`src/rtl/cache_arbiter_if.sv`:
```
// Signal bundle between the two L1 caches, the arbiter and the cacheline adaptor.
// The slave modport is the arbiter's view; master is the requester/adaptor side.
interface cache_arbiter_if;
  logic [31:0]  i_address_i;
  logic         i_read_i;
  logic [255:0] i_line_o;
  logic         i_resp_o;

  logic [31:0]  d_address_i;
  logic         d_read_i;
  logic         d_write_i;
  logic [255:0] d_line_i;
  logic [255:0] d_line_o;
  logic         d_resp_o;

  logic [31:0]  address_o;
  logic [255:0] line_o;
  logic         read_o;
  logic         write_o;
  logic [255:0] line_i;
  logic         resp_i;

  modport slave (
    input  i_address_i, i_read_i,
    input  d_address_i, d_read_i, d_write_i, d_line_i,
    input  line_i, resp_i,
    output i_line_o, i_resp_o, d_line_o, d_resp_o,
    output address_o, line_o, read_o, write_o
  );

  modport master (
    output i_address_i, i_read_i,
    output d_address_i, d_read_i, d_write_i, d_line_i,
    output line_i, resp_i,
    input  i_line_o, i_resp_o, d_line_o, d_resp_o,
    input  address_o, line_o, read_o, write_o
  );
endinterface

```
`src/rtl/cache_arbiter.sv`:
```
// Round-robin 2:1 arbiter sharing one line-granular adaptor port between the
// I-cache and D-cache; one transaction in flight, all outputs registered.
module cache_arbiter (
  input  logic           clk,
  input  logic           reset_n,
  cache_arbiter_if.slave bus
);

  typedef enum logic [1:0] {IDLE, ISSUE, WAIT, DONE} state_t;

  state_t state;
  logic   owner_d;
  logic   op_wr;
  logic   last_grant_d;

  logic   i_req;
  logic   d_req;
  logic   grant_d;
  logic   grant_wr;

  // On a tie the side that did not win last time is granted.
  always_comb begin
    i_req    = bus.i_read_i;
    d_req    = bus.d_read_i | bus.d_write_i;
    grant_d  = d_req & (~i_req | ~last_grant_d);
    grant_wr = grant_d & bus.d_write_i;
  end

  always_ff @(posedge clk or negedge reset_n) begin
    if (!reset_n) begin
      state         <= IDLE;
      owner_d       <= 1'b0;
      op_wr         <= 1'b0;
      last_grant_d  <= 1'b0;
      bus.address_o <= '0;
      bus.line_o    <= '0;
      bus.read_o    <= 1'b0;
      bus.write_o   <= 1'b0;
      bus.i_line_o  <= '0;
      bus.d_line_o  <= '0;
      bus.i_resp_o  <= 1'b0;
      bus.d_resp_o  <= 1'b0;
    end else begin
      bus.read_o   <= 1'b0;
      bus.write_o  <= 1'b0;
      bus.i_resp_o <= 1'b0;
      bus.d_resp_o <= 1'b0;
      case (state)
        IDLE: begin
          if (i_req | d_req) begin
            owner_d       <= grant_d;
            last_grant_d  <= grant_d;
            op_wr         <= grant_wr;
            bus.address_o <= grant_d ? bus.d_address_i : bus.i_address_i;
            if (grant_wr) bus.line_o <= bus.d_line_i;
            // Start pulse is registered here so it is high exactly during ISSUE.
            bus.read_o    <= ~grant_wr;
            bus.write_o   <= grant_wr;
            state         <= ISSUE;
          end
        end
        ISSUE: state <= WAIT;
        WAIT: begin
          if (bus.resp_i) begin
            if (!op_wr) begin
              if (owner_d) bus.d_line_o <= bus.line_i;
              else         bus.i_line_o <= bus.line_i;
            end
            if (owner_d) bus.d_resp_o <= 1'b1;
            else         bus.i_resp_o <= 1'b1;
            state <= DONE;
          end
        end
        // Requests are still high here; going straight to IDLE avoids re-granting them.
        DONE: state <= IDLE;
        default: state <= IDLE;
      endcase
    end
  end

endmodule

```
`src/flat_wrapper.sv`:
```
// flat-port wrapper written by rule: the top's interface ports become plain ports
module cache_arbiter_flat 
  (clk, reset_n, bus_i_address_i, bus_i_read_i, bus_d_address_i, bus_d_read_i, bus_d_write_i, bus_d_line_i, bus_line_i, bus_resp_i, bus_i_line_o, bus_i_resp_o, bus_d_line_o, bus_d_resp_o, bus_address_o, bus_line_o, bus_read_o, bus_write_o);
  cache_arbiter_if bus_i ();
  input  logic clk;
  input  logic reset_n;
  input wire logic [$bits(bus_i.i_address_i)-1:0] bus_i_address_i;
  input wire logic [$bits(bus_i.i_read_i)-1:0] bus_i_read_i;
  input wire logic [$bits(bus_i.d_address_i)-1:0] bus_d_address_i;
  input wire logic [$bits(bus_i.d_read_i)-1:0] bus_d_read_i;
  input wire logic [$bits(bus_i.d_write_i)-1:0] bus_d_write_i;
  input wire logic [$bits(bus_i.d_line_i)-1:0] bus_d_line_i;
  input wire logic [$bits(bus_i.line_i)-1:0] bus_line_i;
  input wire logic [$bits(bus_i.resp_i)-1:0] bus_resp_i;
  output wire logic [$bits(bus_i.i_line_o)-1:0] bus_i_line_o;
  output wire logic [$bits(bus_i.i_resp_o)-1:0] bus_i_resp_o;
  output wire logic [$bits(bus_i.d_line_o)-1:0] bus_d_line_o;
  output wire logic [$bits(bus_i.d_resp_o)-1:0] bus_d_resp_o;
  output wire logic [$bits(bus_i.address_o)-1:0] bus_address_o;
  output wire logic [$bits(bus_i.line_o)-1:0] bus_line_o;
  output wire logic [$bits(bus_i.read_o)-1:0] bus_read_o;
  output wire logic [$bits(bus_i.write_o)-1:0] bus_write_o;
  assign bus_i.i_address_i = bus_i_address_i;
  assign bus_i.i_read_i = bus_i_read_i;
  assign bus_i.d_address_i = bus_d_address_i;
  assign bus_i.d_read_i = bus_d_read_i;
  assign bus_i.d_write_i = bus_d_write_i;
  assign bus_i.d_line_i = bus_d_line_i;
  assign bus_i.line_i = bus_line_i;
  assign bus_i.resp_i = bus_resp_i;
  assign bus_i_line_o = bus_i.i_line_o;
  assign bus_i_resp_o = bus_i.i_resp_o;
  assign bus_d_line_o = bus_i.d_line_o;
  assign bus_d_resp_o = bus_i.d_resp_o;
  assign bus_address_o = bus_i.address_o;
  assign bus_line_o = bus_i.line_o;
  assign bus_read_o = bus_i.read_o;
  assign bus_write_o = bus_i.write_o;
  cache_arbiter u_core (.clk(clk), .reset_n(reset_n), .bus(bus_i));
endmodule
```
`config.mk`:
```
export PLATFORM = asap7
export DESIGN_NAME = cache_arbiter_flat
export DESIGN_NICKNAME = d
export VERILOG_FILES = /design/src/rtl/cache_arbiter_if.sv /design/src/rtl/cache_arbiter.sv /design/src/flat_wrapper.sv
export SDC_FILE = /design/constraint.sdc
export NUM_CORES = 1
export LEC_CHECK = 0
export BUFFER_PORTS_ARGS = -buffer_cell BUFx2_ASAP7_75t_R
export CAP_MARGIN = 15
export CORE_MARGIN = 3
export CORE_UTILIZATION = 30
export CORNER = BC
export CTS_BUF_LIST = BUFx8_ASAP7_75t_R
export DETAILED_ROUTE_END_ITERATION = 8
export HOLD_SLACK_MARGIN = 12.0
export SLEW_MARGIN = 40
export SYNTH_ARGS = -nofsm -noshare
export SYNTH_HDL_FRONTEND = slang
export SYNTH_SLANG_ARGS = --single-unit
```
`constraint.sdc`:
```
# times in ps, capacitances in fF
create_clock -name clk -period 202 [get_ports clk]
set_input_delay 20.2 -clock clk [delete_from_list [all_inputs] [get_ports clk]]
set_output_delay 20.2 -clock clk [all_outputs]
set_load 2 [all_outputs]
```
After elaboration in Yosys (flattened, before gate mapping):

Cells that the tools add are included.

* register bits after elaboration: 808
* latch bits: 0
* RAM bits: 0
* ROM bits: 0
* bits of input ports: 582
* output and inout port bits: 804
* word-level logic and storage cells: 45
* memories: 0

* add/sub/neg operators: 0
* multiply operators: 0
* divide/modulo/power cells: 0
* order comparisons: 0
* equality and inequality tests: 5
* shift-type cells: 0
* multiplexer cells: 14
* bitwise logic cells: 9
* reductions and logical operators: 6

Operators with widths (count)
* $mux W32: 1
* $mux W1: 10
* $pmux W2 S4: 1
* $reduce_and A4 Y1: 2
* $eq A2 B2 Y1 const B: 2
* $mux W2: 2
* $not A1 Y1: 4
* $reduce_and A2 Y1: 2
* $or A1 B1 Y1: 3
* $reduce_and A3 Y1: 1
* $and A1 B1 Y1: 2
* $eq A2 B1 Y1 const B: 1
* $logic_not A2 Y1: 1
* $ne A2 B1 Y1 const B: 1
* $ne A2 B2 Y1 const B: 1

Logic depth before layout (Yosys ltp):

Gate-level depths: netlist (run 1).

* word-level depth: 7
* gate-level depth with buffers: 8
* gate-level depth less buffers: 4

Least setup slack after synthesis (run 1):

No wires, ideal clock.

* path type: register to register
* start: reg u_core.state[1]
* end: reg, netlist name u_core.bus.d_line_o[175]
* setup time: 14.6 ps
* data arrival time: 166.1 ps
* data required time: 187.4 ps
* setup slack: 21.3 ps
* stages on the path, launching flop included: 7
* path buffers: 3
* clock period less this slack: 180.7 ps
* cells stage by stage: DFFASRHQNx1 -> INVx2 -> AND5x2 -> BUFx6f -> BUFx3 -> BUFx3 -> AO21x2

* word-level cells in the longest chain between the ends: 2

RTL lines
* from (decl): line cache_arbiter.sv:11 `state_t state;`
* from (signal assigned): line cache_arbiter.sv:31 `state <= IDLE;`
* from (signal assigned): line cache_arbiter.sv:59 `state <= ISSUE;`
* from (signal assigned): line cache_arbiter.sv:62 `ISSUE: state <= WAIT;`
* $eq A2 B2 Y1: line cache_arbiter.sv:48 `case (state)`
* $reduce_and A4 Y1 (no source line)

Every way passes these cells.
A chain may end at the register's enable or synchronous reset.

Worst setup path after layout (run 1):

* start: reg u_core.state[1]
* end: reg, netlist name u_core.bus.line_o[162]

* word-level cells in the longest chain between the ends: 2

RTL lines (line)
* $logic_not A2 Y1: cache_arbiter.sv:48
* $reduce_and A3 Y1 (no source line)

Every way passes these cells.

==> flow_metrics.env, run 1 <==
export IMPL_num_rows=153
export IMPL_hold_viol=77
export IMPL_critPathKind="register to register"
export IMPL_route_m3_wl_um=11900
export IMPL_drt_wirelength_per_cell_um=3.01
export IMPL_wl_um=27200
export IMPL_globalplace_congestion=0.635
export IMPL_coreArea_um2=1720
export IMPL_crit_slowest_cell="DFFASRHQNx1"
export IMPL_cp_start_kind="register"
export IMPL_grt_pass1_vias=43154
export IMPL_nets=9170
export IMPL_track_usage=0.122
export IMPL_drc_errors=0
export IMPL_rr_worst_depth=7
export IMPL_drt_pass1_iterations=4
export IMPL_final_cell_mix="4,139 x BUFx2, 836 x INVx1, 808 x DFFASRHQNx1, 808 x TIEHIx1, 481 x NOR2x1"
export IMPL_grt_overflow=0
export IMPL_syn_to_final_growth_pct=75.1
export IMPL_grt_use_m4=0.100
export IMPL_ir_drop_mv=10.9
export IMPL_die_w_um=47.6
export IMPL_synth_distinct_cells=24
export IMPL_reg2reg_setup_slack_ps=-13
export IMPL_status="finished with violations"
export IMPL_ys_seq_area_frac=0.590
export IMPL_setup_viol=248
export IMPL_vias=57456
export IMPL_grt_busiest_layer="M2"
export IMPL_critPathCaptureType="register"
export IMPL_cts_buffers=96
export IMPL_dpl_hpwl_um=19400
export IMPL_slowest_delay_ps=46
export IMPL_gr_usage_m2=0.226
export IMPL_wl_m4_um=5500
export IMPL_postSynth_asyncResetShare=1.00
export IMPL_cap_viol_max_count=0
export IMPL_min_path_cells=5
export IMPL_rsz0062_at_grt="true"
export IMPL_clk_latency_ps=78
export IMPL_synthFlopType="DFFASRHQNx1"
export IMPL_worst_path_buf_inv=4
export IMPL_final_common_cell="BUFx2"
export IMPL_fmax_mhz=4660
export IMPL_finalWorstSetupSlack_ps=-12.7
export IMPL_cp_arrival_ps=277
export IMPL_worstPathCellList="BUFx3 -> NAND2x1 -> AO211x2 -> BUFx6f -> INVx5 -> BUFx4 -> OA21x2"
export IMPL_min_to="u_core.bus.address_o[4]"
export IMPL_period_share=1.06
export IMPL_cts_tree="done"
export IMPL_drv_slew=0
export IMPL_antenna_cells=0
export IMPL_placed_cell_area_um2=666
export IMPL_synth_seq_cells=808
export IMPL_dp_slack_ps=-17.8
export IMPL_routed_via_density=6.36
export IMPL_grt_max_degree=52
export IMPL_p_per_area_nw_per_um2=39800
export IMPL_worst_slew_margin_rel=0.512
export IMPL_final_area_um2=909
export IMPL_worstPathRequired_ps=264
export IMPL_critPathMaxFanout=18
export IMPL_clock_sinks=808
export IMPL_worstHoldPathType="primary input to register"
export IMPL_root_buffer="BUFx8"
export IMPL_htreeDepth=3
export IMPL_synthesis_area_um2=519
export IMPL_worstReg2RegStart="u_core.state[1]"
export IMPL_wl_m2_um=7270
export IMPL_grt_pass1_wl_um=32200
export IMPL_netlist_instances=3490
export IMPL_ioPinCount=1386
export IMPL_syn_area_per_cell_um2=0.149
export IMPL_worst_pin_slew_ps=156
export IMPL_violations="hold timing, setup timing"
export IMPL_r2r_end="u_core.bus.line_o[162]"
export IMPL_cp_startpoint="u_core.state[1]"
export IMPL_critPathTopFamily="buffers and inverters"
export IMPL_power_leakage_uw=0.474
export IMPL_ant_nets=0
export IMPL_utilization=0.530
export IMPL_dieArea_um2=2270
export IMPL_drive_above_1_share=0.617
export IMPL_skew_ps=6.11
export IMPL_yosys_warnings=1
export IMPL_drtIter0Drc=1151
export IMPL_cts_max_path_buffers=3
export IMPL_floorplan_initialDensity=0.303
export IMPL_die_y_um=47.6
export IMPL_clk_pin_slew_worst_paths_ps=14
export IMPL_fin_hold_ws_ps=-6.62
export IMPL_finalCriticalPeriod_ps=215
export IMPL_portBuffers=1385
export IMPL_use_m3=0.211
export IMPL_hp_start="bus_i_address_i[4]"
==> cell families (layout without fill, tap and decap cells) <==
group | after synthesis | count (layout) | synth area share
AND/OR/NAND/NOR | 811 | 811 | 0.138
buffers and inverters | 999 | 5352 | 0.109
other | 1 | 808 | 0.0000843
AO/OA/AOI/OAI | 870 | 870 | 0.163
XOR/XNOR | 1 | 1 | 0.000309
flip-flops | 808 | 808 | 0.590
==> power by group <==
group	switching (uW)	leakage (uW)	total (uW)	internal, uW
Clock	2320	0.0184	4870	2550
Combinational	9100	0.359	18300	9220
Sequential	2150	0.0963	13000	10800
==> per-layer routing <==
| metal | part of all wire | vias up |
|---|---|---|
| M7 | 0.00015 | - |
| M6 | 0.00077 | 12 |
| M5 | 0.090 | 28 |
| M4 | 0.20 | 1202 |
| M3 | 0.44 | 6170 |
| M2 | 0.27 | 30216 |
| M1 | - | 19828 |
==> what timing repair did <==
action	in CTS	in global routing
hold endpoints to repair	1523	412
hold buffers	1248	1507
setup endpoints to repair	411	674
gates resized for setup	81	131
setup buffers	13	28
pin swaps	12	33
gates cloned	13	21
==> synthesized netlist by cell type (14+ instances only) <==
| cell type | n | area (um^2) |
|---|---|---|
| AO21x1 | 345 | 30.2 |
| AO21x2 | 200 | 20.4 |
| BUFx12f | 22 | 5.77 |
| BUFx2 | 53 | 3.86 |
| BUFx3 | 82 | 7.17 |
| BUFx4f | 14 | 1.63 |
| BUFx6f | 19 | 2.77 |
| DFFASRHQNx1 | 808 | 306 |
| INVx1 | 806 | 35.3 |
| NAND2x1 | 34 | 2.97 |
| NOR2x1 | 516 | 45.1 |
| OA211x2 | 32 | 3.73 |
| OA21x2 | 289 | 29.5 |
| OR2x2 | 257 | 22.5 |
==> layout make-up <==
class,instances,area [um^2]
Clock buffer,111,19.4
Clock inverter,49,3.41
Fill cell,7596,807
Inverter,809,35.5
Multi-Input combinational cell,1682,158
Sequential cell,808,306
Tap cell,383,11.2
Tie cell,808,35.3
Timing Repair Buffer,4383,339
==> sequential cells by signal, summed over array words and instances, names as in the netlist <==
register	flops
u_core.bus.i_line_o	256
u_core.bus.i_resp_o	1
u_core.bus.read_o	1
u_core.owner_d	1
u_core.bus.d_line_o	256
u_core.bus.line_o	256
u_core.bus.write_o	1
u_core.op_wr	1
u_core.bus.address_o	32
u_core.state	2
u_core.bus.d_resp_o	1
==> tightest hold or removal path, cell delays in order <==
cell    delay, ps
BUFx2          11
BUFx2          12
BUFx2          12
AO21x1         13
OA21x2         16
==> metrics by stage <==
step | std cells | setup TNS, ps | total power (uW)
after detailed placement | 6049 | -798 | 29100
after global placement | 6049 | -659 | 29100
after CTS | 7481 | -328 | 34700
final | 9033 | -1045 | 36200
after global routing | 9033 | -5180 | 37200
after floorplan | 4297 | 0 | 22800
==> worst max-delay path by stage <==
stage	to	slack, ps	depth (start not counted)
after detailed placement	u_core.bus.d_line_o[243]	-18	6
final	u_core.bus.line_o[162]	-13	7
after global placement	u_core.bus.d_line_o[8]	-17	6
after global routing	u_core.bus.line_o[202]	-18	7
after CTS	u_core.bus.d_line_o[93]	-5	6
after floorplan	u_core.bus.d_line_o[175]	21	6
Note: power is estimated with default switching activity, not from simulation.
==> run 2, diff against run 1 <==
BUFFER_PORTS_ARGS = -buffer_cell BUFx4_ASAP7_75t_R   (was -buffer_cell BUFx2_ASAP7_75t_R)
GPL_TIMING_DRIVEN = 0   (was default)
RECOVER_POWER = 100   (was default)
==> run 2 against run 1 <==
  * The flow still finishes with violations (hold timing, setup timing)
  * Hold slack improved by 6.1 ps
  * Cell area is 5.8% higher
  * Via count increased by 0.91%
  * Register-to-register slack lost 2 ps
  * Non-clock buffer count rose by 61
  * Utilization rose by 3.1 points
  * Flip-flop and latch count unchanged
  * Wire length grew 5.7%
  * Total power up 8.2%
  * Sequential share of layout area decreased by 1.8 points
  * Combinational power up 14%
  * Fmax fell by 10%
  * Highest routed layer unchanged
==> flow_metrics.env, run 2 (synthesized netlist as in run 1, its figures left out) <==
export IMPL_nets=9234
export IMPL_critPathTopFamily="buffers and inverters"
export IMPL_floorplan_initialDensity=0.303
export IMPL_drc_errors=0
export IMPL_final_common_cell="BUFx2"
export IMPL_worst_slew_margin_rel=0.278
export IMPL_drv_slew=0
export IMPL_worst_path_buf_inv=10
export IMPL_wl_m4_um=5410
export IMPL_dpl_hpwl_um=20800
export IMPL_root_buffer="BUFx8"
export IMPL_fin_setup_tns_ps=-6643
export IMPL_ir_drop_mv=12.0
export IMPL_nFillCells=7877
export IMPL_dp_slack_ps=-38.8
export IMPL_route_m3_wl_um=12700
export IMPL_grt_overflow=0
export IMPL_drive_above_1_share=0.622
export IMPL_worst_pin_slew_ps=231
export IMPL_utilization=0.560
export IMPL_cp_startpoint="reset_n"
export IMPL_grt_max_degree=97
export IMPL_cp_arrival_ps=334
export IMPL_worstReg2RegStart="u_core.owner_d"
export IMPL_slowest_delay_ps=36
export IMPL_finalCriticalPeriod_ps=239
export IMPL_final_cell_mix="2,811 x BUFx2, 1,390 x BUFx4, 842 x INVx1, 808 x DFFASRHQNx1, 808 x TIEHIx1"
export IMPL_hp_start="bus_d_address_i[19]"
export IMPL_critPathCaptureType="asynchronous set/reset pin"
export IMPL_critPathKind="primary input to asynchronous set/reset pin"
export IMPL_cts_buffers=99
export IMPL_grt_pass1_vias=43599
export IMPL_htreeDepth=3
export IMPL_portBuffers=1385
export IMPL_die_y_um=47.6
export IMPL_power_leakage_uw=0.532
export IMPL_p_per_area_nw_per_um2=40700
export IMPL_coreArea_um2=1720
export IMPL_rsz0062_at_grt="true"
export IMPL_dieArea_um2=2270
export IMPL_finalPower_uw=39100
export IMPL_cts_tree="done"
export IMPL_fin_hold_ws_ps=-0.477
export IMPL_die_w_um=47.6
export IMPL_vias=57980
export IMPL_worstHoldPathType="primary input to register"
export IMPL_wl_m2_um=8000
export IMPL_worstPathRequired_ps=298
export IMPL_ant_nets=0
export IMPL_status="finished with violations"
export IMPL_finalWorstSetupSlack_ps=-36.8
export IMPL_drt_pass1_iterations=4
export IMPL_clk_pin_slew_worst_paths_ps=12
export IMPL_track_usage=0.131
export IMPL_dr_max_layer_used="M7"
export IMPL_violations="hold timing, setup timing"
export IMPL_cts_max_path_buffers=3
export IMPL_hold_viol=1
export IMPL_num_rows=153
export IMPL_clock_sinks=808
export IMPL_period_share=1.18
export IMPL_cp_start_kind="primary input"
export IMPL_drtIter0Drc=1042
export IMPL_wl_um=28700
export IMPL_skew_ps=4.38
export IMPL_globalplace_congestion=0.635
export IMPL_clk_latency_ps=76
export IMPL_crit_slowest_cell="BUFx16f"
export IMPL_antenna_cells=0
export IMPL_ioPinCount=1386
export IMPL_drt_wirelength_per_cell_um=3.15
export IMPL_setup_viol=804
export IMPL_routed_via_density=6.37
export IMPL_syn_to_final_growth_pct=85.2
export IMPL_critPathMaxFanout=80
export IMPL_worstPathCellList="BUFx4 -> BUFx4 -> BUFx2 -> BUFx2 -> BUFx2 -> BUFx2 -> BUFx16f -> BUFx16f -> BUFx16f -> BUFx16f"
export IMPL_fmax_mhz=4190
export IMPL_reg_largest_list="u_core.bus.d_line_o (256), u_core.bus.i_line_o (256), u_core.bus.line_o (256)"
export IMPL_cap_viol_max_count=0
export IMPL_grt_pass1_wl_um=33900
[run 2: cell count changes in the layout (fill, tap and decap cells not counted), sizes merged]
cell | before | now
BUF | 4494 | 4565
INV | 855 | 860
[run 2: per-layer routing]
| metal | up-vias | GRT usage |
|---|---|---|
| M3 | 5865 | 0.224 |
| M2 | 30906 | 0.243 |
| M7 | - | 0 |
| M1 | 19968 | - |
| M6 | 26 | 0 |
| M5 | 48 | 0.0811 |
| M4 | 1167 | 0.107 |
[run 2: cell type report]
type                       instances  area, um^2  share of cell area
inverter                         809        35.5              0.0369
tie                              808        35.3              0.0368
clock inverter                    54        3.76             0.00391
timing repair buffer            4256         360               0.375
tap                              383        11.2              0.0116
buffer                           188        28.1              0.0292
clock buffer                     121        21.2              0.0220
multi-input combinational       1682         160               0.166
sequential                       808         306               0.319
[run 2: worst reg2reg max path: cells and delay by family, from the launching register on]
family                 cells  stage delay, ps
AO/OA/AOI/OAI              1              20
buffers and inverters      6             113
flip-flops                 1              42
AND/OR/NAND/NOR            1              27
[run 2: power by group]
part	switching, uW	internal [uW]
clock network	2430	2790
registers	2120	10800
logic	9370	11600
total	13900	25200
[run 2: what timing repair did]
item                                   in CTS  in global routing
gates cloned                                7                 26
setup buffers                              18                 27
pin swaps                                   0                  9
hold buffers                             1258               1519
setup endpoints to repair                 740                969
endpoints found under the hold margin    1013                559
gates resized for setup                    89                214
[run 2: final timing paths]
| check | to | slack [ps] | depth (start not counted) |
|---|---|---|---|
| min in group asynchronous | u_core.bus.d_line_o[83] | 22 | 5 |
| max in group clk | u_core.bus.i_line_o[110] | -15 | 8 |
| worst min-delay path | u_core.bus.address_o[19] | -0.5 | 4 |
| worst max register to register | u_core.bus.i_line_o[110] | -15 | 8 |
| worst min register to register | u_core.bus.address_o[12] | 49 | 2 |
| worst max-delay path | u_core.bus.i_line_o[238] | -37 | 10 |
[run 2: stage by stage]
step           cells  cell area (um^2)
3_5_place_dp    6074               710
2_1_floorplan   4297               554
6_report        9109               961
5_1_grt         9109               961
4_1_cts         7532               833
3_3_place_gp    6065               707
